The PDK used here is ASAP7 with modified .lib files: the timing, capacitance and power values were changed, while the .lef, .gds and wire RC files are unchanged. All results below are for the modified .lib, and differ from what the original PDK gives.

<file path="src/rtl/ks_seq_pkg.sv">
// Shared types and constants for the Karplus-Strong note sequencer.
// Entry layout is {valid, period}; valid=0 marks a rest.
package ks_seq_pkg;

    localparam int DATA_WIDTH_DEF = 8;
    localparam int ENTRY_W        = DATA_WIDTH_DEF + 1;
    localparam int VALID_BIT      = DATA_WIDTH_DEF;

    typedef enum logic [1:0] {
        IDLE = 2'd0,
        LOAD = 2'd1,
        PLAY = 2'd2
    } state_t;

endpackage

</file>
<file path="src/rtl/ks_seq_step_table.sv">
// Note table: register file with one write port and one combinational read port.
// A write to the address being read is forwarded so the reader sees the new entry.
module ks_seq_step_table
    import ks_seq_pkg::*;
#(
    parameter  int NUM_STEPS = 8,
    parameter  int WIDTH     = ENTRY_W,
    localparam int SW        = $clog2(NUM_STEPS)
) (
    input  logic             clk_i,
    input  logic             rst_i,
    input  logic             wr_en_i,
    input  logic [SW-1:0]    wr_addr_i,
    input  logic [WIDTH-1:0] wr_data_i,
    input  logic [SW-1:0]    rd_addr_i,
    output logic [WIDTH-1:0] rd_data_o
);

    logic [WIDTH-1:0] r_mem [NUM_STEPS];
    logic             w_bypass;

    // NOTE: this table is a handful of flops, not a RAM macro, so clearing it
    // on reset is cheap and guarantees every step starts as a rest.
    always_ff @(posedge clk_i) begin
        if (rst_i) begin
            for (int i = 0; i < NUM_STEPS; i++) begin
                r_mem[i] <= '0;
            end
        end else if (wr_en_i) begin
            r_mem[wr_addr_i] <= wr_data_i;
        end
    end

    assign w_bypass  = wr_en_i && (wr_addr_i == rd_addr_i);
    assign rd_data_o = w_bypass ? wr_data_i : r_mem[rd_addr_i];

endmodule

</file>
<file path="src/rtl/ks_note_sequencer.sv">
// Step sequencer driving ks_string: walks the note table at a tempo counted in
// sample ticks, presenting each step's period and a stretched pluck request.
module ks_note_sequencer
    import ks_seq_pkg::*;
#(
    parameter  int NUM_STEPS   = 8,
    parameter  int DATA_WIDTH  = DATA_WIDTH_DEF,
    parameter  int TEMPO_WIDTH = 16,
    parameter  int PLUCK_TICKS = 4,
    localparam int SW          = $clog2(NUM_STEPS),
    localparam int EW          = DATA_WIDTH + 1,
    localparam int PW          = (PLUCK_TICKS > 1) ? $clog2(PLUCK_TICKS) : 1
) (
    input  logic                   clk_i,
    input  logic                   rst_i,
    input  logic                   tick_i,
    input  logic                   enable_i,
    input  logic [TEMPO_WIDTH-1:0] tempo_i,
    input  logic [SW-1:0]          last_step_i,
    input  logic                   wr_en_i,
    input  logic [SW-1:0]          wr_addr_i,
    input  logic [EW-1:0]          wr_data_i,
    output logic [DATA_WIDTH-1:0]  period_o,
    output logic                   pluck_o,
    output logic [SW-1:0]          step_o,
    output logic                   step_strobe_o,
    output logic                   busy_o
);

    state_t                 r_state, w_state_nxt;
    logic [SW-1:0]          r_step, w_step_nxt, w_step_adv;
    logic [DATA_WIDTH-1:0]  r_period, w_period_nxt;
    logic                   r_pluck, w_pluck_nxt;
    logic                   r_strobe, r_busy;
    logic [TEMPO_WIDTH-1:0] r_tcnt, w_tcnt_nxt;
    logic [PW-1:0]          r_pcnt, w_pcnt_nxt;
    logic [EW-1:0]          w_entry;
    logic                   w_step_done;

    ks_seq_step_table #(
        .NUM_STEPS (NUM_STEPS),
        .WIDTH     (EW)
    ) u_table (
        .clk_i     (clk_i),
        .rst_i     (rst_i),
        .wr_en_i   (wr_en_i),
        .wr_addr_i (wr_addr_i),
        .wr_data_i (wr_data_i),
        .rd_addr_i (r_step),
        .rd_data_o (w_entry)
    );

    // The >= compare lets a tempo lowered below tcnt end the step on the next tick.
    assign w_step_done = tick_i && (r_tcnt >= tempo_i);
    assign w_step_adv  = (r_step >= last_step_i) ? '0 : r_step + 1'b1;

    // NOTE: sequential state uses non-blocking assignments so every register
    // samples pre-edge values and process ordering cannot change behaviour.
    always_ff @(posedge clk_i) begin
        if (rst_i) begin
            r_state <= IDLE;
        end else begin
            r_state <= w_state_nxt;
        end
    end

    // NOTE: each combinational output gets a default first, so no path
    // through the case leaves it unassigned and no latch is inferred.
    always_comb begin
        w_state_nxt = r_state;
        case (r_state)
            IDLE:    if (enable_i) w_state_nxt = LOAD;
            LOAD:    w_state_nxt = enable_i ? PLAY : IDLE;
            PLAY: begin
                if (!enable_i)       w_state_nxt = IDLE;
                else if (w_step_done) w_state_nxt = LOAD;
            end
            default: w_state_nxt = IDLE;
        endcase
    end

    always_comb begin
        w_step_nxt   = r_step;
        w_period_nxt = r_period;
        w_pluck_nxt  = r_pluck;
        w_tcnt_nxt   = r_tcnt;
        w_pcnt_nxt   = r_pcnt;
        case (r_state)
            IDLE: begin
                w_pluck_nxt = 1'b0;
                if (enable_i) w_step_nxt = '0;
            end
            LOAD: begin
                if (!enable_i) begin
                    w_pluck_nxt = 1'b0;
                end else begin
                    w_tcnt_nxt = '0;
                    if (w_entry[DATA_WIDTH]) begin
                        w_period_nxt = w_entry[DATA_WIDTH-1:0];
                        w_pluck_nxt  = 1'b1;
                        w_pcnt_nxt   = PW'(PLUCK_TICKS - 1);
                    end else begin
                        w_pluck_nxt = 1'b0;
                    end
                end
            end
            PLAY: begin
                if (!enable_i) begin
                    w_pluck_nxt = 1'b0;
                end else if (tick_i) begin
                    if (r_pluck && (r_pcnt == '0)) w_pluck_nxt = 1'b0;
                    else if (r_pluck)              w_pcnt_nxt  = r_pcnt - 1'b1;
                    if (w_step_done) begin
                        w_step_nxt  = w_step_adv;
                        w_pluck_nxt = 1'b0;
                    end else begin
                        w_tcnt_nxt = r_tcnt + 1'b1;
                    end
                end
            end
            default: w_pluck_nxt = 1'b0;
        endcase
    end

    always_ff @(posedge clk_i) begin
        if (rst_i) begin
            r_step   <= '0;
            r_period <= '0;
            r_pluck  <= 1'b0;
            r_strobe <= 1'b0;
            r_busy   <= 1'b0;
            r_tcnt   <= '0;
            r_pcnt   <= '0;
        end else begin
            r_step   <= w_step_nxt;
            r_period <= w_period_nxt;
            r_pluck  <= w_pluck_nxt;
            r_strobe <= (w_state_nxt == LOAD);
            r_busy   <= (w_state_nxt != IDLE);
            r_tcnt   <= w_tcnt_nxt;
            r_pcnt   <= w_pcnt_nxt;
        end
    end

    assign period_o      = r_period;
    assign pluck_o       = r_pluck;
    assign step_o        = r_step;
    assign step_strobe_o = r_strobe;
    assign busy_o        = r_busy;

endmodule

</file>
<file path="config.mk">
export PLATFORM = asap7
export DESIGN_NAME = ks_note_sequencer
export DESIGN_NICKNAME = d
export VERILOG_FILES = /design/src/rtl/ks_seq_pkg.sv /design/src/rtl/ks_seq_step_table.sv /design/src/rtl/ks_note_sequencer.sv
export SDC_FILE = /design/constraint.sdc
export NUM_CORES = 1
export LEC_CHECK = 0
export ABC_AREA = 1
export BUFFER_PORTS_ARGS = -buffer_cell BUFx2_ASAP7_75t_R
export CAP_MARGIN = 40
export CORE_UTILIZATION = 61
export CORNER = TC
export DETAILED_ROUTE_END_ITERATION = 8
export GPL_ROUTABILITY_DRIVEN = 0
export PLACE_DENSITY = 0.91
export SKIP_CTS_REPAIR_TIMING = 1
export SYNTH_ARGS = -nofsm -noshare
export SYNTH_HDL_FRONTEND = slang
export SYNTH_SLANG_ARGS = --single-unit
export TC_NLDM_LIB_FILES = /design/modified/asap7sc7p5t_AO_RVT_TT_nldm_211120.lib /design/modified/asap7sc7p5t_INVBUF_RVT_TT_nldm_220122.lib /design/modified/asap7sc7p5t_OA_RVT_TT_nldm_211120.lib /design/modified/asap7sc7p5t_SIMPLE_RVT_TT_nldm_211120.lib /design/modified/asap7sc7p5t_SEQ_RVT_TT_nldm_220123.lib
</file>
<file path="constraint.sdc">
# times in ps, capacitances in fF
create_clock -name clk_i -period 260 [get_ports clk_i]
set_clock_uncertainty 5 [all_clocks]
set_input_delay 39 -clock clk_i [delete_from_list [all_inputs] [get_ports clk_i]]
set_output_delay 39 -clock clk_i [all_outputs]
set_load 0.5 [all_outputs]
</file>
<file path="asap7_excerpts/config.mk">
# From asap7/config.mk (excerpt)
# The design's config.mk overrides what is set with ?=.
export DONT_USE_CELLS          = *x1p*_ASAP7* *xp*_ASAP7*
export DONT_USE_CELLS          += SDF* ICG*
export IO_PLACER_H             ?= M4
export IO_PLACER_V             ?= M5
export MIN_ROUTING_LAYER       ?= M2
export MIN_CLK_ROUTING_LAYER   ?= M4
export MAX_ROUTING_LAYER       ?= M7
</file>
<file path="asap7_excerpts/tech.lef">
# From asap7/lef/asap7_tech_1x_201209.lef (excerpt)
LAYER M2
  TYPE ROUTING ;
  DIRECTION HORIZONTAL ;
  WIDTH 0.018 ;
  PITCH 0.045 0.036 ;
END M2
LAYER M3
  TYPE ROUTING ;
  DIRECTION VERTICAL ;
  PITCH 0.036 ;
  WIDTH 0.018 ;
END M3
LAYER M4
  TYPE ROUTING ;
  DIRECTION HORIZONTAL ;
  PITCH 0.048 ;
  WIDTH 0.024 ;
END M4
LAYER M5
  TYPE ROUTING ;
  DIRECTION VERTICAL ;
  PITCH 0.048 ;
  WIDTH 0.024 ;
END M5
LAYER M6
  TYPE ROUTING ;
  DIRECTION HORIZONTAL ;
  PITCH 0.064 ;
  WIDTH 0.032 ;
END M6
LAYER M7
  TYPE ROUTING ;
  DIRECTION VERTICAL ;
  PITCH 0.064 ;
  WIDTH 0.032 ;
  TYPE ROUTING ;
  DIRECTION VERTICAL ;
END M7
# From asap7/lef/asap7sc7p5t_28_R_1x_220121a.lef (excerpt)
SITE asap7sc7p5t
  CLASS CORE ;
  SIZE 0.054 BY 0.270 ;
END asap7sc7p5t
</file>
<file path="asap7_excerpts/setRC.tcl">
# From asap7/setRC.tcl (excerpt)
# Resistance in kohm and capacitance in fF, per um of wire. Final timing uses extracted values instead.
set_layer_rc -layer M2 -resistance 4.62311E-02 -capacitance 1.84542E-01
set_layer_rc -layer M3 -resistance 3.63251E-02 -capacitance 1.53955E-01
set_layer_rc -layer M4 -resistance 2.03083E-02 -capacitance 1.89434E-01
set_layer_rc -layer M5 -resistance 1.93005E-02 -capacitance 1.71593E-01
set_layer_rc -layer M6 -resistance 1.18619E-02 -capacitance 1.76146E-01
set_layer_rc -layer M7 -resistance 1.25311E-02 -capacitance 1.47030E-01
set_wire_rc -signal -resistance 3.23151E-02 -capacitance 1.73323E-01
set_wire_rc -clock -resistance 5.13971E-02 -capacitance 1.44549E-01
</file>
<file path="asap7_excerpts/modified/cells.lib">
/* modified .lib: these are not the original PDK's values */
/* Excerpt of the modified library that the flow read. It holds, for a selection of cell families,
   the type with the most instances after synthesis (run 1). It also covers part of the worst setup
   path after layout (run 1). Delay tables are given for some arcs of that path, cut to the rows and
   columns near its slews and loads. Of an arc's conditions, only those that set its delay on the
   path are kept. The other tables are samples, cut to their first index points. All files have the
   units and conditions of the first. Other cells, attributes and tables are omitted. */
/* /design/modified/asap7sc7p5t_AO_RVT_TT_nldm_211120.lib (modified) */
library (asap7sc7p5t_AO_RVT_TT_nldm_211120) {
  delay_model : table_lookup;
  capacitive_load_unit (1,ff);
  leakage_power_unit : "1pW";
  time_unit : "1ps";
  voltage_unit : "1V";
  nom_voltage : 0.7;
  lu_table_template (delay_template_7x7_x1) {
    variable_1 : input_net_transition;
    variable_2 : total_output_net_capacitance;
  }
  power_lut_template (power_template_7x7_x1) {
    variable_1 : input_transition_time;
    variable_2 : total_output_net_capacitance;
  }
  cell (AO21x1_ASAP7_75t_R) {
    area : 0.08748;
    leakage_power () {
      value : 152.88;
    }
    pin (Y) {
      direction : output;
      function : "(A1 * A2) + (B)";
      max_capacitance : 46.08;
      internal_power () {
        related_pin : "B";
        when : "(!A1 * !A2)";
        rise_power (power_template_7x7_x1) {
          index_1 ("5, 10, 20");
          index_2 ("0.72, 1.44, 2.88");
          values ( \
            "0.200123, 0.208149, 0.214721", \
            "0.191886, 0.199459, 0.206272", \
            "0.183815, 0.190198, 0.198796" \
          );
        }
      }
    }
    pin (A1) {
      direction : input;
      capacitance : 0.4337;
    }
    pin (A2) {
      direction : input;
      capacitance : 0.444616;
    }
    pin (B) {
      direction : input;
      capacitance : 0.445175;
    }
  }
  cell (AOI21x1_ASAP7_75t_R) {
    area : 0.11664;
    pin (Y) {
      direction : output;
      function : "(!A1 * !B) + (!A2 * !B)";
      max_capacitance : 23.04;
      timing () {
        related_pin : "B";
        timing_sense : negative_unate;
        timing_type : combinational;
        when : "(A1 * !A2)";
        cell_rise (delay_template_7x7_x1) {
          index_1 ("5, 10, 20");
          index_2 ("1.44, 2.88");
          values ( \
            "15.9353, 22.8002", \
            "17.7872, 24.6983", \
            "21.687, 28.5187" \
          );
        }
      }
    }
    pin (A1) {
      direction : input;
      capacitance : 0.867766;
    }
    pin (A2) {
      direction : input;
      capacitance : 0.751365;
    }
    pin (B) {
      direction : input;
      capacitance : 0.884809;
    }
  }
}
/* /design/modified/asap7sc7p5t_INVBUF_RVT_TT_nldm_220122.lib (modified) */
library (asap7sc7p5t_INVBUF_RVT_TT_nldm_211120) {
  lu_table_template (delay_template_7x7_x1) {
    variable_1 : input_net_transition;
    variable_2 : total_output_net_capacitance;
  }
  power_lut_template (power_template_7x7_x1) {
    variable_1 : input_transition_time;
    variable_2 : total_output_net_capacitance;
  }
  cell (BUFx2_ASAP7_75t_R) {
    area : 0.0729;
    leakage_power () {
      value : 188.268;
    }
    pin (Y) {
      direction : output;
      function : "A";
      max_capacitance : 92.16;
      internal_power () {
        related_pin : "A";
        rise_power (power_template_7x7_x1) {
          index_1 ("5, 10, 20");
          index_2 ("1.44, 2.88");
          values ( \
            "0.245048, 0.256767", \
            "0.239909, 0.250654", \
            "0.229211, 0.236071" \
          );
        }
      }
    }
    pin (A) {
      direction : input;
      capacitance : 0.432766;
    }
  }
  cell (BUFx6f_ASAP7_75t_R) {
    area : 0.1458;
    pin (Y) {
      direction : output;
      function : "A";
      max_capacitance : 184.32;
      timing () {
        related_pin : "A";
        timing_sense : positive_unate;
        timing_type : combinational;
        cell_fall (delay_template_7x7_x1) {
          index_1 ("10, 20");
          index_2 ("5.76, 11.52");
          values ( \
            "16.7464, 19.911", \
            "19.7223, 22.8872" \
          );
        }
      }
    }
    pin (A) {
      direction : input;
      capacitance : 0.974325;
    }
  }
  cell (INVx1_ASAP7_75t_R) {
    area : 0.04374;
    leakage_power () {
      value : 61.9021;
    }
    pin (Y) {
      direction : output;
      function : "!A";
      max_capacitance : 46.08;
    }
    pin (A) {
      direction : input;
      capacitance : 0.595131;
    }
  }
  cell (INVx2_ASAP7_75t_R) {
    area : 0.05832;
    pin (Y) {
      direction : output;
      function : "!A";
      max_capacitance : 92.16;
      timing () {
        related_pin : "A";
        timing_sense : negative_unate;
        timing_type : combinational;
        cell_rise (delay_template_7x7_x1) {
          index_1 ("10, 20, 40");
          index_2 ("1.44, 2.88, 5.76");
          values ( \
            "7.78259, 10.5162, 15.9244", \
            "10.4065, 13.93, 19.5337", \
            "13.9768, 18.8785, 26.1425" \
          );
        }
      }
    }
    pin (A) {
      direction : input;
      capacitance : 1.1451;
    }
  }
}
/* /design/modified/asap7sc7p5t_OA_RVT_TT_nldm_211120.lib (modified) */
library (asap7sc7p5t_OA_RVT_TT_nldm_211120) {
  lu_table_template (delay_template_7x7_x1) {
    variable_1 : input_net_transition;
    variable_2 : total_output_net_capacitance;
  }
  cell (OAI21x1_ASAP7_75t_R) {
    area : 0.11664;
    leakage_power () {
      value : 107.865;
    }
    pin (Y) {
      direction : output;
      function : "(!A1 * !A2) + (!B)";
      max_capacitance : 46.08;
      timing () {
        related_pin : "B";
        timing_sense : negative_unate;
        timing_type : combinational;
        when : "(!A1 * A2)";
        cell_fall (delay_template_7x7_x1) {
          index_1 ("5, 10, 20");
          index_2 ("0.72, 1.44, 2.88, 5.76");
          values ( \
            "6.82878, 8.62777, 12.0946, 18.9369", \
            "8.14679, 9.86247, 13.3645, 20.2719", \
            "10.3069, 12.4552, 16.0796, 22.8794" \
          );
        }
      }
    }
    pin (A1) {
      direction : input;
      capacitance : 1.04566;
    }
    pin (A2) {
      direction : input;
      capacitance : 0.895347;
    }
    pin (B) {
      direction : input;
      capacitance : 1.17565;
    }
  }
}
/* /design/modified/asap7sc7p5t_SIMPLE_RVT_TT_nldm_211120.lib (modified) */
library (asap7sc7p5t_SIMPLE_RVT_TT_nldm_211120) {
  lu_table_template (delay_template_7x7_x1) {
    variable_1 : input_net_transition;
    variable_2 : total_output_net_capacitance;
  }
  cell (AND3x1_ASAP7_75t_R) {
    area : 0.08748;
    leakage_power () {
      value : 121.92;
    }
    pin (Y) {
      direction : output;
      function : "(A * B * C)";
      max_capacitance : 46.08;
    }
    pin (A) {
      direction : input;
      capacitance : 0.495394;
    }
    pin (B) {
      direction : input;
      capacitance : 0.464533;
    }
    pin (C) {
      direction : input;
      capacitance : 0.463924;
    }
  }
  cell (AND3x2_ASAP7_75t_R) {
    area : 0.10206;
    pin (Y) {
      direction : output;
      function : "(A * B * C)";
      max_capacitance : 92.16;
      timing () {
        related_pin : "B";
        timing_sense : positive_unate;
        timing_type : combinational;
        cell_rise (delay_template_7x7_x1) {
          index_1 ("10, 20, 40");
          index_2 ("1.44, 2.88, 5.76");
          values ( \
            "22.6664, 25.9666, 31.4434", \
            "24.4769, 27.7631, 33.2351", \
            "27.9123, 31.2136, 36.6882" \
          );
        }
      }
    }
    pin (A) {
      direction : input;
      capacitance : 0.495985;
    }
    pin (B) {
      direction : input;
      capacitance : 0.462676;
    }
    pin (C) {
      direction : input;
      capacitance : 0.490656;
    }
  }
  cell (MAJx2_ASAP7_75t_R) {
    area : 0.13122;
    leakage_power () {
      value : 273.331;
    }
    pin (Y) {
      direction : output;
      function : "(A * B) + (A * C) + (B * C)";
      max_capacitance : 92.16;
      timing () {
        related_pin : "A";
        timing_sense : positive_unate;
        timing_type : combinational;
        cell_rise (delay_template_7x7_x1) {
          index_1 ("5, 10, 20");
          index_2 ("1.44, 2.88, 5.76");
          values ( \
            "18.0994, 21.3111, 26.7643", \
            "19.3314, 22.5367, 27.9897", \
            "22.0331, 25.2259, 30.6781" \
          );
        }
      }
    }
    pin (A) {
      direction : input;
      capacitance : 0.543832;
    }
    pin (B) {
      direction : input;
      capacitance : 1.02622;
    }
    pin (C) {
      direction : input;
      capacitance : 0.872699;
    }
  }
  cell (NAND2x1_ASAP7_75t_R) {
    area : 0.08748;
    leakage_power () {
      value : 91.2355;
    }
    pin (Y) {
      direction : output;
      function : "(!A) + (!B)";
      max_capacitance : 46.08;
    }
    pin (A) {
      direction : input;
      capacitance : 0.683226;
    }
    pin (B) {
      direction : input;
      capacitance : 0.683328;
    }
  }
  cell (NAND2x2_ASAP7_75t_R) {
    area : 0.1458;
    pin (Y) {
      direction : output;
      function : "(!A) + (!B)";
      max_capacitance : 92.16;
      timing () {
        related_pin : "A";
        timing_sense : negative_unate;
        timing_type : combinational;
        cell_rise (delay_template_7x7_x1) {
          index_1 ("10, 20");
          index_2 ("1.44, 2.88");
          values ( \
            "12.3615, 15.4461", \
            "16.1155, 19.2507" \
          );
        }
      }
    }
    pin (A) {
      direction : input;
      capacitance : 1.32621;
    }
    pin (B) {
      direction : input;
      capacitance : 1.40727;
    }
  }
  cell (NOR2x1_ASAP7_75t_R) {
    area : 0.08748;
    leakage_power () {
      value : 69.7534;
    }
    pin (Y) {
      direction : output;
      function : "(!A * !B)";
      max_capacitance : 46.08;
      timing () {
        related_pin : "A";
        timing_sense : negative_unate;
        timing_type : combinational;
        cell_rise (delay_template_7x7_x1) {
          index_1 ("5, 10, 20");
          index_2 ("0.72, 1.44");
          values ( \
            "10.1608, 13.2324", \
            "11.8069, 14.9027", \
            "14.4205, 17.8654" \
          );
        }
      }
    }
    pin (A) {
      direction : input;
      capacitance : 0.730993;
    }
    pin (B) {
      direction : input;
      capacitance : 0.742541;
    }
  }
  cell (OR3x1_ASAP7_75t_R) {
    area : 0.08748;
    leakage_power () {
      value : 132.374;
    }
    pin (Y) {
      direction : output;
      function : "(A) + (B) + (C)";
      max_capacitance : 46.08;
      timing () {
        related_pin : "A";
        timing_sense : positive_unate;
        timing_type : combinational;
        cell_rise (delay_template_7x7_x1) {
          index_1 ("5, 10, 20");
          index_2 ("0.72, 1.44, 2.88");
          values ( \
            "8.7811, 10.8009, 14.6393", \
            "9.88706, 11.903, 15.7475", \
            "11.7846, 13.8054, 17.6541" \
          );
        }
      }
    }
    pin (A) {
      direction : input;
      capacitance : 0.402226;
    }
    pin (B) {
      direction : input;
      capacitance : 0.376082;
    }
    pin (C) {
      direction : input;
      capacitance : 0.376277;
    }
  }
  cell (XOR2x2_ASAP7_75t_R) {
    area : 0.16038;
    leakage_power () {
      value : 157.935;
    }
    pin (Y) {
      direction : output;
      function : "(A * !B) + (!A * B)";
      max_capacitance : 92.16;
      timing () {
        related_pin : "B";
        timing_sense : positive_unate;
        timing_type : combinational;
        when : "!A";
        cell_fall (delay_template_7x7_x1) {
          index_1 ("20, 40");
          index_2 ("1.44, 2.88");
          values ( \
            "25.1497, 28.1538", \
            "29.2163, 32.2303" \
          );
        }
      }
    }
    pin (A) {
      direction : input;
      capacitance : 0.828753;
    }
    pin (B) {
      direction : input;
      capacitance : 0.874828;
    }
  }
}
/* /design/modified/asap7sc7p5t_SEQ_RVT_TT_nldm_220123.lib (modified) */
library (asap7sc7p5t_SEQ_RVT_TT_nldm_220123) {
  lu_table_template (delay_template_7x7) {
    variable_1 : input_net_transition;
    variable_2 : total_output_net_capacitance;
  }
  power_lut_template (passive_power_template_7x1) {
    variable_1 : input_transition_time;
  }
  cell (DFFHQNx1_ASAP7_75t_R) {
    area : 0.2916;
    leakage_power () {
      value : 163.113;
    }
    pin (QN) {
      direction : output;
      function : "IQN";
      max_capacitance : 46.08;
      timing () {
        related_pin : "CLK";
        timing_sense : non_unate;
        timing_type : rising_edge;
        cell_fall (delay_template_7x7) {
          index_1 ("10, 20, 40, 80");
          index_2 ("2.88, 5.76");
          values ( \
            "44.2987, 53.3702", \
            "46.6866, 55.7604", \
            "50.7949, 59.8702", \
            "56.4459, 65.5268" \
          );
        }
      }
    }
    pin (CLK) {
      direction : input;
      capacitance : 0.469989;
      internal_power () {
        when : "(!D * !QN)";
        fall_power (passive_power_template_7x1) {
          index_1 ("5, 10, 20");
          values ( \
            "0.820587, 0.815679, 0.807244" \
          );
        }
      }
    }
    pin (D) {
      direction : input;
      capacitance : 0.553234;
    }
    ff (IQN,IQNN) {
      clocked_on : "CLK";
      next_state : "!D";
    }
  }
}
</file>
The following results are with the modified .lib, not the original.
The excerpt's cells in the synthesized netlist (run 1)
cells by type
  cell                           count  area of all instances (um2)
  INVx1                          126    5.511
  DFFHQNx1                       108    31.493
  BUFx2                          90     6.561
  AO21x1                         80     6.998
  NAND2x1                        58     5.074
  AND3x1                         42     3.674
  OAI21x1                        38     4.432
  NOR2x1                         30     2.624
  OR3x1                          13     1.137
  AOI21x1                        12     1.400
  XOR2x2                         10     1.604
  BUFx6f                         6      0.875
  AND3x2                         5      0.510
  NAND2x2                        3      0.437
  INVx2                          3      0.175
  MAJx2                          1      0.131
  types not in the excerpt (15)  145    17.511
  total                          770    90.148

Slew, load and delay along the final worst setup path (run 1)
Extracted parasitics: loads include the wires, and delays are computed at the effective capacitance, not at the whole load.

start of the path
  path type = register -> register
  launch clock arrival = 54.9 ps

arcs
  cell      pins     edges       input wire delay (ps)  input transition (ps)  load capacitance (fF)  arc delay (ps)  arrival at the output (ps)
  DFFHQNx1  CLK->QN  rise->fall  0.0                    28.1                   3.43                   50.0            104.8
  XOR2x2    B->Y     fall->fall  0.2                    28.8                   1.53                   27.1            132.2
  NAND2x2   A->Y     fall->rise  0.2                    10.3                   1.56                   12.7            145.0
  OAI21x1   A2->Y    rise->fall  0.1                    14.1                   0.64                   8.1             153.2
  INVx1     A->Y     fall->rise  0.0                    9.8                    1.24                   10.0            163.3
  OAI21x1   B->Y     rise->fall  0.1                    13.1                   1.68                   11.2            174.6
  AOI21x1   B->Y     fall->rise  0.2                    13.7                   2.73                   25.1            199.9
  OAI21x1   A2->Y    rise->fall  0.7                    37.7                   2.06                   15.4            216.0
  INVx2     A->Y     fall->rise  0.2                    18.3                   1.74                   10.6            226.8
  OAI21x1   A2->Y    rise->fall  0.1                    11.9                   2.07                   11.2            238.1
  BUFx6f    A->Y     fall->fall  0.1                    17.8                   8.84                   20.2            258.4
  NAND2x1   B->Y     fall->rise  1.6                    14.2                   0.71                   11.8            271.8
  AND3x2    B->Y     rise->rise  0.1                    20.0                   0.87                   23.2            295.0

at the end point
  data arrival time = 295.1 ps
  required time = 299.9 ps
  path slack = 4.7 ps

The following results are with the modified .lib, not the original.
==> results of run 1 <==
## kinds of logic (layout without fill, tap and decap cells)
kind of cell / Yosys count / count (layout)
DFF: 108 / 108
adders and majority gates: 1 / 1
buffers and inverters: 230 / 224
xor gates and xnor gates: 13 / 13
and+or+nand+nor: 206 / 206
AOI/OAI and AO/OA: 212 / 212
## power groups by stage
stage                     logic [mW]  clock network, mW  registers (mW)
after floorplan                0.176                  0           0.765
after global placement         0.196                  0           0.769
after detailed placement       0.199                  0           0.770
after CTS                      0.200              0.315           0.739
after global routing           0.211              0.329           0.740
final                          0.203              0.316           0.739
## flip-flops by register name, indices dropped and copies added, names as in the netlist, named ones only
register and flops:
r_tcnt 16, r_state 2, busy_o 1, pluck_o 1, u_table.r_mem 72, period_o 8
step_o 3, r_pcnt 2
## routing by layer
metal / vias to the layer above / share of wire / GRT usage
M1: 2434 / - / -
M2: 3100 / 0.37 / 0.229
M3: 374 / 0.49 / 0.197
M4: 41 / 0.12 / 0.0274
M5: 0 / 0.025 / 0.0229
M6: 0 / 0 / 0
M7: - / 0 / 0
## area by class of cell
type                            count  area, um^2  area share
Multi-Input combinational cell    432        45.2       0.486
Sequential cell                   108        31.5       0.338
Tap cell                           88        2.57      0.0275
Inverter                          130        5.76      0.0618
Clock inverter                      4       0.379     0.00407
Clock buffer                       12        1.44      0.0155
Timing Repair Buffer               78        6.28      0.0674
## critical path, delay by kind of cell, from the launching register on
kind	cells	cell delay, ps
compound gates	5	71
xor+xnor	1	27
buf+inv	3	41
flops	1	50
simple gates	3	48
## how the worst max path moves through the flow
stage           startpoint         to  slack (ps)  depth (start not counted)
5_1_grt         r_tcnt[11]  r_tcnt[2]          -4                         12
3_3_place_gp   tempo_i[15]  r_tcnt[2]           6                         12
3_5_place_dp   tempo_i[15]  r_tcnt[2]          -2                         12
2_1_floorplan   r_tcnt[14]  r_tcnt[2]          19                         12
6_report        r_tcnt[15]  r_tcnt[2]           5                         12
4_1_cts         r_tcnt[15]  r_tcnt[2]           3                         11
## layout by cell type, fill, tap and decap left out, drive strengths merged, types with 13 or more instances in the layout
cell / Yosys / layout
BUF: 100 / 90
INV: 130 / 134
AO22: 73 / 73
AND3: 47 / 47
OR3: 13 / 13
AND2: 18 / 18
AO21: 80 / 80
NAND2: 61 / 61
XOR2: 13 / 13
DFFHQN: 108 / 108
NOR2: 35 / 35
OAI21: 38 / 38
## per-stage QoR
stage / util / hold slack (ps) / total power [mW] / cell area, um^2
floorplan: - / 41.0 / 0.941 / 90.1
global placement: 0.631 / 42.4 / 0.965 / 90.6
detailed placement: 0.631 / 43.4 / 0.969 / 90.6
CTS: 0.643 / 14.3 / 1.25 / 92.5
global route: 0.648 / 12.3 / 1.28 / 93.2
finish: 0.648 / 14.2 / 1.26 / 93.2
==> results by group, run 1 <==
Status
  – Outcome: finished clean

Worst setup path
  – R2R setup slack: 5 ps
  – Critical R2R Capture: r_tcnt[2]
  – Crit path largest cell delay: 50 ps
  – Critical path's slowest cell: DFFHQNx1
  – Crit path launch type: register
  – Critical path peak fanout: 11
  – RR Startpoint: r_tcnt[15]
  – Most frequent cell on the critical path: OAI21x1
  – CP Data Required Time: 300 ps
  – Worst Path Arrival: 295 ps
  – Crit path cell chain: XOR2x2, NAND2x2, OAI21x1, INVx1, OAI21x1, AOI21x1, OAI21x1, INVx2, OAI21x1, BUFx6f, NAND2x1, AND3x2
  – R2R depth: 12
  – Critical path endpoint category: register
  – Setup Crit Path Kind: register to register

Logic synthesis
  – Yosys top cell by area: DFFHQNx1
  – Largest family of logic cells by synthesized area: compound AO/OA/AOI/OAI gates
  – Synth cell types: 31
  – Xor and xnor area share after synthesis: 0.0236
  – Post-synthesis compound-gate area fraction: 0.260
  – Post-synth top flop: DFFHQNx1
  – Yosys warns: 1
  – Simple-Gate Fraction of Synth Area: 0.215
  – Syn nets: 806
  – Syn avg cell area: 0.117 um^2
  – Syn Inst Count: 770
  – Top cell type's share of synthesized area: 0.349
  – Area contributors post-synth: DFFHQNx1 35%, AO22x1 11%, AO21x1 7.8%
  – Synth Register Bits: 108
  – Top post-synthesis cells by count: 126 x INVx1, 108 x DFFHQNx1, 90 x BUFx2, 80 x AO21x1, 73 x AO22x1
  – Post-Syn Area: 90.1 um^2
  – Async SR Flop Fraction: 0
  – Adder-Cell Fraction of Synth Area: 0.00146
  – Seq/Total Area, Yosys: 0.349
  – Top-count cell post-synth: INVx1

STA
  – Final worst-path cycle share: 0.982
  – Setup-failing EPs final: 0
  – Worst-margin pin slew: 74.6 ps
  – Final setup margin: 4.73 ps
  – Setup tns final: 0 ps
  – Final Hold Violating Endpoints: 0
  – Final worst path period need: 255 ps
  – Slew Limit Fails: 0
  – Highest Clock Rate: roughly 3900 MHz
  – RSZ-0062 raised after global routing: yes
  – Max-slew headroom: 0.767

Power
  – Internal Power: 1.01 mW
  – Share of total power in the clock network: 0.251
  – P_sw: about 0.25 mW
  – PwrDens: around 14000 nW/um^2
  – Seq pwr share: 0.588
  – Peak supply drop: roughly 4.5 mV
  – Comb pwr share: 0.162
  – Lkg Pwr: 84.0 nW
  – Sw Share: 0.196

Min path
  – Critical hold path startpoint: wr_data_i[1]
  – Tightest Hold Check Type: input port to register
  – Hold depth: 2
  – Hold EP: u_table.r_mem[4][1]

Cells and area
  – Nets@finish: approximately 800
  – Final cell count without fillers: between 800 and 900
  – Fillers: 712
  – Area delta synth->final: 3.35%
  – Final antenna diode count: 0
  – Fraction of layout cells with a size suffix above 1: 0.215

Drt
  – Avg WL per Cell: 1.84 um
  – Via Count: 5949
  – DR iter-0 viols: 106
  – Vias per Instance: 6.98
  – 1st-pass router iterations: 4
  – Routed WL: 1570 um
  – M2 WL: 577 um
  – WL M4: 181 um
  – M3 Wirelength: 767 um
  – Remaining antenna violation count after routing: 0
  – # DRC: 0

Die
  – Die height: 14.2 um
  – Die ar.: 200 um^2
  – Initial core utilization: 0.627
  – Standard-cell row count: 44
  – Core box area: around 140 um^2
  – # IOs: 50
  – Die width: between 10 and 15 um

CTS
  – CTS Sinks: 108
  – Worst-path clk slew: 28 ps
  – Clk Latency, worst-skew pair: 55 ps
  – CTS H-tree lvls: 3
  – Cts bufs inserted: 9
  – Clock buffer depth: 2
  – Clock root buffer: BUFx4
  – CTS tree: done

Global route
  – Vias in the first global route: 5731
  – Overall routing resource usage: 0.0979
  – Aggregate global routing overflow: 0
  – First-pass GRT wire length: around 2600 um
  – Largest net degree at the start of global routing: 29

Placement
  – Port Buf Inserts: 49
  – DP Worst Slack: -2.03 ps
  – Dpl hpwl: between 1000 and 1500 um
  – Placed cells: 830

Run
  – Max-cap viol count: 0
(Power assumes the default switching activity.)
==> run 2: changes to the inputs <==
Clock period 260 ps to 280 ps, I/O delays scaled along.
The following results are with the modified .lib, not the original.
==> results by group, run 2 (synthesis gave the netlist of run 1 again) <==
Min path
  – Tightest Hold Check Type: input port to register
  – Critical hold path startpoint: wr_data_i[1]

STA
  – Final Hold Violating Endpoints: 0
  – RSZ-0062 raised after global routing: no
  – Final worst path period need: 266 ps
  – Slew Limit Fails: 0
  – Highest Clock Rate: 3760 MHz
  – Max-slew headroom: 0.770
  – Final hold slack: 15.4 ps
  – Setup tns final: 0 ps
  – Final setup margin: 14.3 ps
  – Final worst-path cycle share: 0.949
  – Setup-failing EPs final: 0
  – Worst-margin pin slew: between 70 and 80 ps

Power
  – Lkg Pwr: around 79 nW
  – Peak supply drop: 3.84 mV
  – PwrDens: 12600 nW/um^2

Drt
  – Vias per Instance: 7.13
  – Avg WL per Cell: approximately 1.9 um
  – DR iter-0 viols: 198
  – Via Count: 5956
  – 1st-pass router iterations: 4
  – Routed WL: 1550 um
  – # DRC: 0
  – Remaining antenna violation count after routing: 0

CTS
  – Clk Latency, worst-skew pair: 57 ps
  – Cts bufs inserted: 9
  – Clock root buffer: BUFx4
  – CTS H-tree lvls: 3
  – Clock buffer depth: 2
  – Worst-path clk slew: 29 ps
  – CTS tree: done
  – CTS Sinks: 108

Run
  – Max-cap viol count: 0

Cells and area
  – Max reg flops: 72
  – Largest Register: u_table.r_mem
  – Most frequent cells in the layout: 126 x INVx1, 108 x DFFHQNx1, 80 x AO21x1, 73 x AO22x1, 58 x NAND2x1
  – Commonest non-fill, non-tap cell in the layout: INVx1
  – Nets@finish: 778
  – Fraction of layout cells with a size suffix above 1: 0.194
  – Final antenna diode count: 0
  – Fin area: ~92 um^2
  – Area delta synth->final: 2.10%

Placement
  – Post-DP Area: 89.6 um^2
  – Dpl hpwl: 1170 um
  – DP Worst Slack: 13.9 ps
  – Port Buf Inserts: a little under 50

Die
  – Die height: 14.2 um
  – Standard-cell row count: 44
  – # IOs: 50
  – Die ar.: 200 um^2
  – Core box area: 144 um^2
  – Initial core utilization: 0.627
  – Die width: 14.2 um

Worst setup path
  – CP Data Required Time: 321 ps
  – R2R setup slack: 14 ps
  – Critical path peak fanout: 11
  – Worst Path Arrival: slightly above 300 ps
  – Critical R2R Capture: r_tcnt[1]
  – Setup Crit Path Kind: register to register
  – R2R depth: 12
  – Critical path endpoint category: register
  – Crit path launch type: register
  – RR Startpoint: r_tcnt[7]
  – CP Capture Point: r_tcnt[1]
  – Critical Path Source: r_tcnt[7]

Global route
  – Overall routing resource usage: 0.0979
  – First-pass GRT wire length: 2550 um
  – Vias in the first global route: ~5600
  – Largest net degree at the start of global routing: 30
  – Aggregate global routing overflow: 0

Status
  – Outcome: finished clean
[run 2: changes by cell type in the layout (fill, tap and decap cells not counted)]
cell	previous run	this run
NOR3x2	1	0
INVx6	2	0
CKINVDCx6p67	0	1
NAND2x1	57	58
CKINVDCx5p33	0	2
INVx4	1	0
BUFx4	11	9
INVx5	0	2
BUFx6f	3	1
BUFx3	26	11
NOR3x1	6	7
NAND2x2	4	3
[run 2: worst max-delay path, stage by stage (launching register included)]
cell,delay [ps]
DFFHQNx1,58
XOR2x1,28
NAND2x2,15
OAI21x1,8
INVx1,10
OAI21x1,12
AOI21x1,24
OAI21x1,15
INVx2,10
OAI21x1,9
BUFx3,24
NAND2x1,13
AND3x2,23
[run 2: final cells by class]
class,count,area (um^2)
Fill cell,701,51.7
Multi-Input combinational cell,432,45.1
Sequential cell,108,31.5
Inverter,130,5.76
Timing Repair Buffer,61,4.68
Tap cell,88,2.57
Clock inverter,6,1.25
Clock buffer,10,1.24
[run 2: stage by stage]
step	power [mW]	instances	utilization
final	1.16	835	0.641
after global routing	1.18	835	0.641
after CTS	1.16	835	0.641
after detailed placement	0.894	819	0.623
after global placement	0.891	819	0.623
after floorplan	0.874	770	-
[run 2: how the worst min path moves through the flow]
| stage | endpoint | cells after the start |
|---|---|---|
| CTS | r_tcnt[8] | 2 |
| floorplan | r_pcnt[1] | 2 |
| detailed placement | r_pcnt[1] | 2 |
| global route | u_table.r_mem[6][1] | 2 |
| finish | u_table.r_mem[3][1] | 2 |
| global placement | r_pcnt[1] | 2 |
[run 2: power by group]
| group | internal [mW] | switching [mW] |
|---|---|---|
| sequential | 0.675 | 0.0118 |
| clock | 0.132 | 0.163 |
| combinational | 0.114 | 0.0658 |
| total | 0.921 | 0.241 |
[run 2: layer usage]
metal  global-route usage  up-vias  routed length, um
M3                  0.196      381                755
M6                      0        0                  0
M2                  0.228     3126                569
M7                      0        -                  0
M1                      -     2404                  -
M5                 0.0296        0                 47
M4                 0.0234       45                172
==> run 3: changes to the inputs <==
Settings changed: BUFFER_PORTS_ARGS -buffer_cell BUFx2_ASAP7_75t_R to default, CORE_UTILIZATION 61 to 64, CTS_CLUSTER_SIZE from default to 10, DONT_BUFFER_PORTS from default to 1, PLACE_DENSITY 0.91 to 0.82.
The following results are with the modified .lib, not the original.
==> results by group, run 3 (synthesis gave the netlist of run 1 again) <==
CTS
  – CTS Sinks: 108
  – CTS H-tree lvls: 3
  – Worst-path clk slew: 28 ps
  – Clock root buffer: BUFx4
  – CTS tree: done
  – Clk Latency, worst-skew pair: ~57 ps
  – Cts bufs inserted: 9
  – Clock buffer depth: 2

Power
  – Peak supply drop: 5.43 mV
  – Sw Share: 0.212
  – Share of total power in the clock network: 0.238
  – Internal Power: 0.883 mW
  – P_sw: 0.237 mW
  – Lkg Pwr: 75.6 nW
  – Comb pwr share: 0.150
  – Design Power: 1.12 mW
  – PwrDens: ~13000 nW/um^2
  – Seq pwr share: 0.612

Worst setup path
  – Critical path endpoint category: register
  – Setup Crit Path Kind: register to register
  – Critical path's top delay family: compound AO/OA/AOI/OAI gates
  – Crit path launch type: register
  – Crit path depth: 11
  – Critical path's slowest cell: DFFHQNx1
  – Crit path largest cell delay: 50 ps
  – Crit path cell chain: XOR2x2, NAND2x1, OR2x2, NOR3x1, AOI21x1, OAI21x1, INVx2, OAI21x1, BUFx6f, NAND2x1, AOI21x1
  – Crit path buffers/inverters: 2
  – Critical path peak fanout: 21
  – R2R depth: 11
  – CP Data Required Time: 319 ps
  – Worst Path Arrival: 299 ps

Drt
  – Routed WL: 1600 um
  – Via Count: 5809
  – Vias per Instance: 7.27
  – M3 Wirelength: ~800 um
  – Remaining antenna violation count after routing: 0
  – WL M4: 150 um
  – Top Layer Used: M5
  – M2 WL: 587 um
  – DR iter-0 viols: 117
  – Avg WL per Cell: about 2.0 um
  – 1st-pass router iterations: 4
  – # DRC: 0

Global route
  – Largest net degree at the start of global routing: 27
  – Aggregate global routing overflow: 0
  – Overall routing resource usage: 0.100
  – First-pass GRT wire length: 2530 um
  – Vias in the first global route: 5344

STA
  – RSZ-0062 raised after global routing: no
  – Max-slew headroom: 0.771
  – Highest Clock Rate: 3850 MHz
  – Final Hold Violating Endpoints: 0
  – Setup tns final: 0 ps
  – Worst-margin pin slew: 73.3 ps
  – Final worst-path cycle share: 0.929
  – Setup-failing EPs final: 0
  – Final worst path period need: roughly 260 ps
  – Slew Limit Fails: 0

Cells and area
  – Area delta synth->final: -1.10%
  – Utilization after layout: 0.649
  – Fin area: 89.2 um^2
  – Max reg flops: 72
  – Commonest non-fill, non-tap cell in the layout: INVx1
  – Final antenna diode count: 0
  – Fillers: 750
  – Largest Register: u_table.r_mem
  – Most frequent cells in the layout: 126 x INVx1, 108 x DFFHQNx1, 80 x AO21x1, 73 x AO22x1, 58 x NAND2x1
  – Fraction of layout cells with a size suffix above 1: 0.156
  – Nets@finish: 745

Placement
  – Port Buf Inserts: 0
  – Post-DP Area: around 86 um^2
  – Dpl hpwl: roughly 1200 um

Die
  – Die ar.: 192 um^2
  – # IOs: 50
  – Core box area: 137 um^2
  – Standard-cell row count: 43
  – Initial core utilization: 0.657
  – Die width: around 14 um
  – Die height: 13.9 um

Status
  – Outcome: finished clean

Min path
  – Tightest Hold Check Type: input port to register
  – Hold depth: 4

Run
  – Max-cap viol count: 0
[run 3: area by class of cell]
cell class	count	area, um^2	area share
clock buffer	9	0.919	0.0103
clock inverter	6	1.09	0.0123
inverter	130	5.76	0.0646
multi-input combinational	432	45.1	0.505
sequential	108	31.5	0.353
tap	86	2.51	0.0281
timing repair buffer	28	2.33	0.0262
[run 3: final timing paths]
path                  to  slack, ps         start
max reg2reg   r_tcnt[11]         20    r_tcnt[15]
max           r_tcnt[11]         20    r_tcnt[15]
min reg2reg    r_pcnt[1]         43     r_pcnt[1]
min          period_o[7]          4  wr_data_i[7]
[run 3: layer usage]
metal / GRT usage / vias up
M1: - / 2336
M2: 0.216 / 3162
M3: 0.216 / 270
M4: 0.0244 / 41
M5: 0.0306 / 0
M6: 0 / 0
M7: 0 / -
[run 3: worst min-delay path, cell delays in order]
cell and delay (ps):
NAND2x1 10, OAI21x1 7, OAI21x1 8, NOR2x1 9
[run 3: per-stage QoR]
stage                     cells  setup WS, ps  hold WS (ps)
after floorplan             770          39.1          41.0
after global placement      772          27.0          39.4
after detailed placement    772          22.6          41.2
after CTS                   787          22.7         -21.7
after global routing        799          8.51          3.42
final                       799          20.0          4.49
[run 3: power by group through the flow]
| stage | registers [mW] | clock network (mW) | logic (mW) |
|---|---|---|---|
| floorplan | 0.711 | 0 | 0.163 |
| CTS | 0.686 | 0.267 | 0.160 |
| finish | 0.686 | 0.266 | 0.168 |
| detailed placement | 0.714 | 0 | 0.160 |
| global route | 0.687 | 0.281 | 0.174 |
| global placement | 0.714 | 0 | 0.158 |
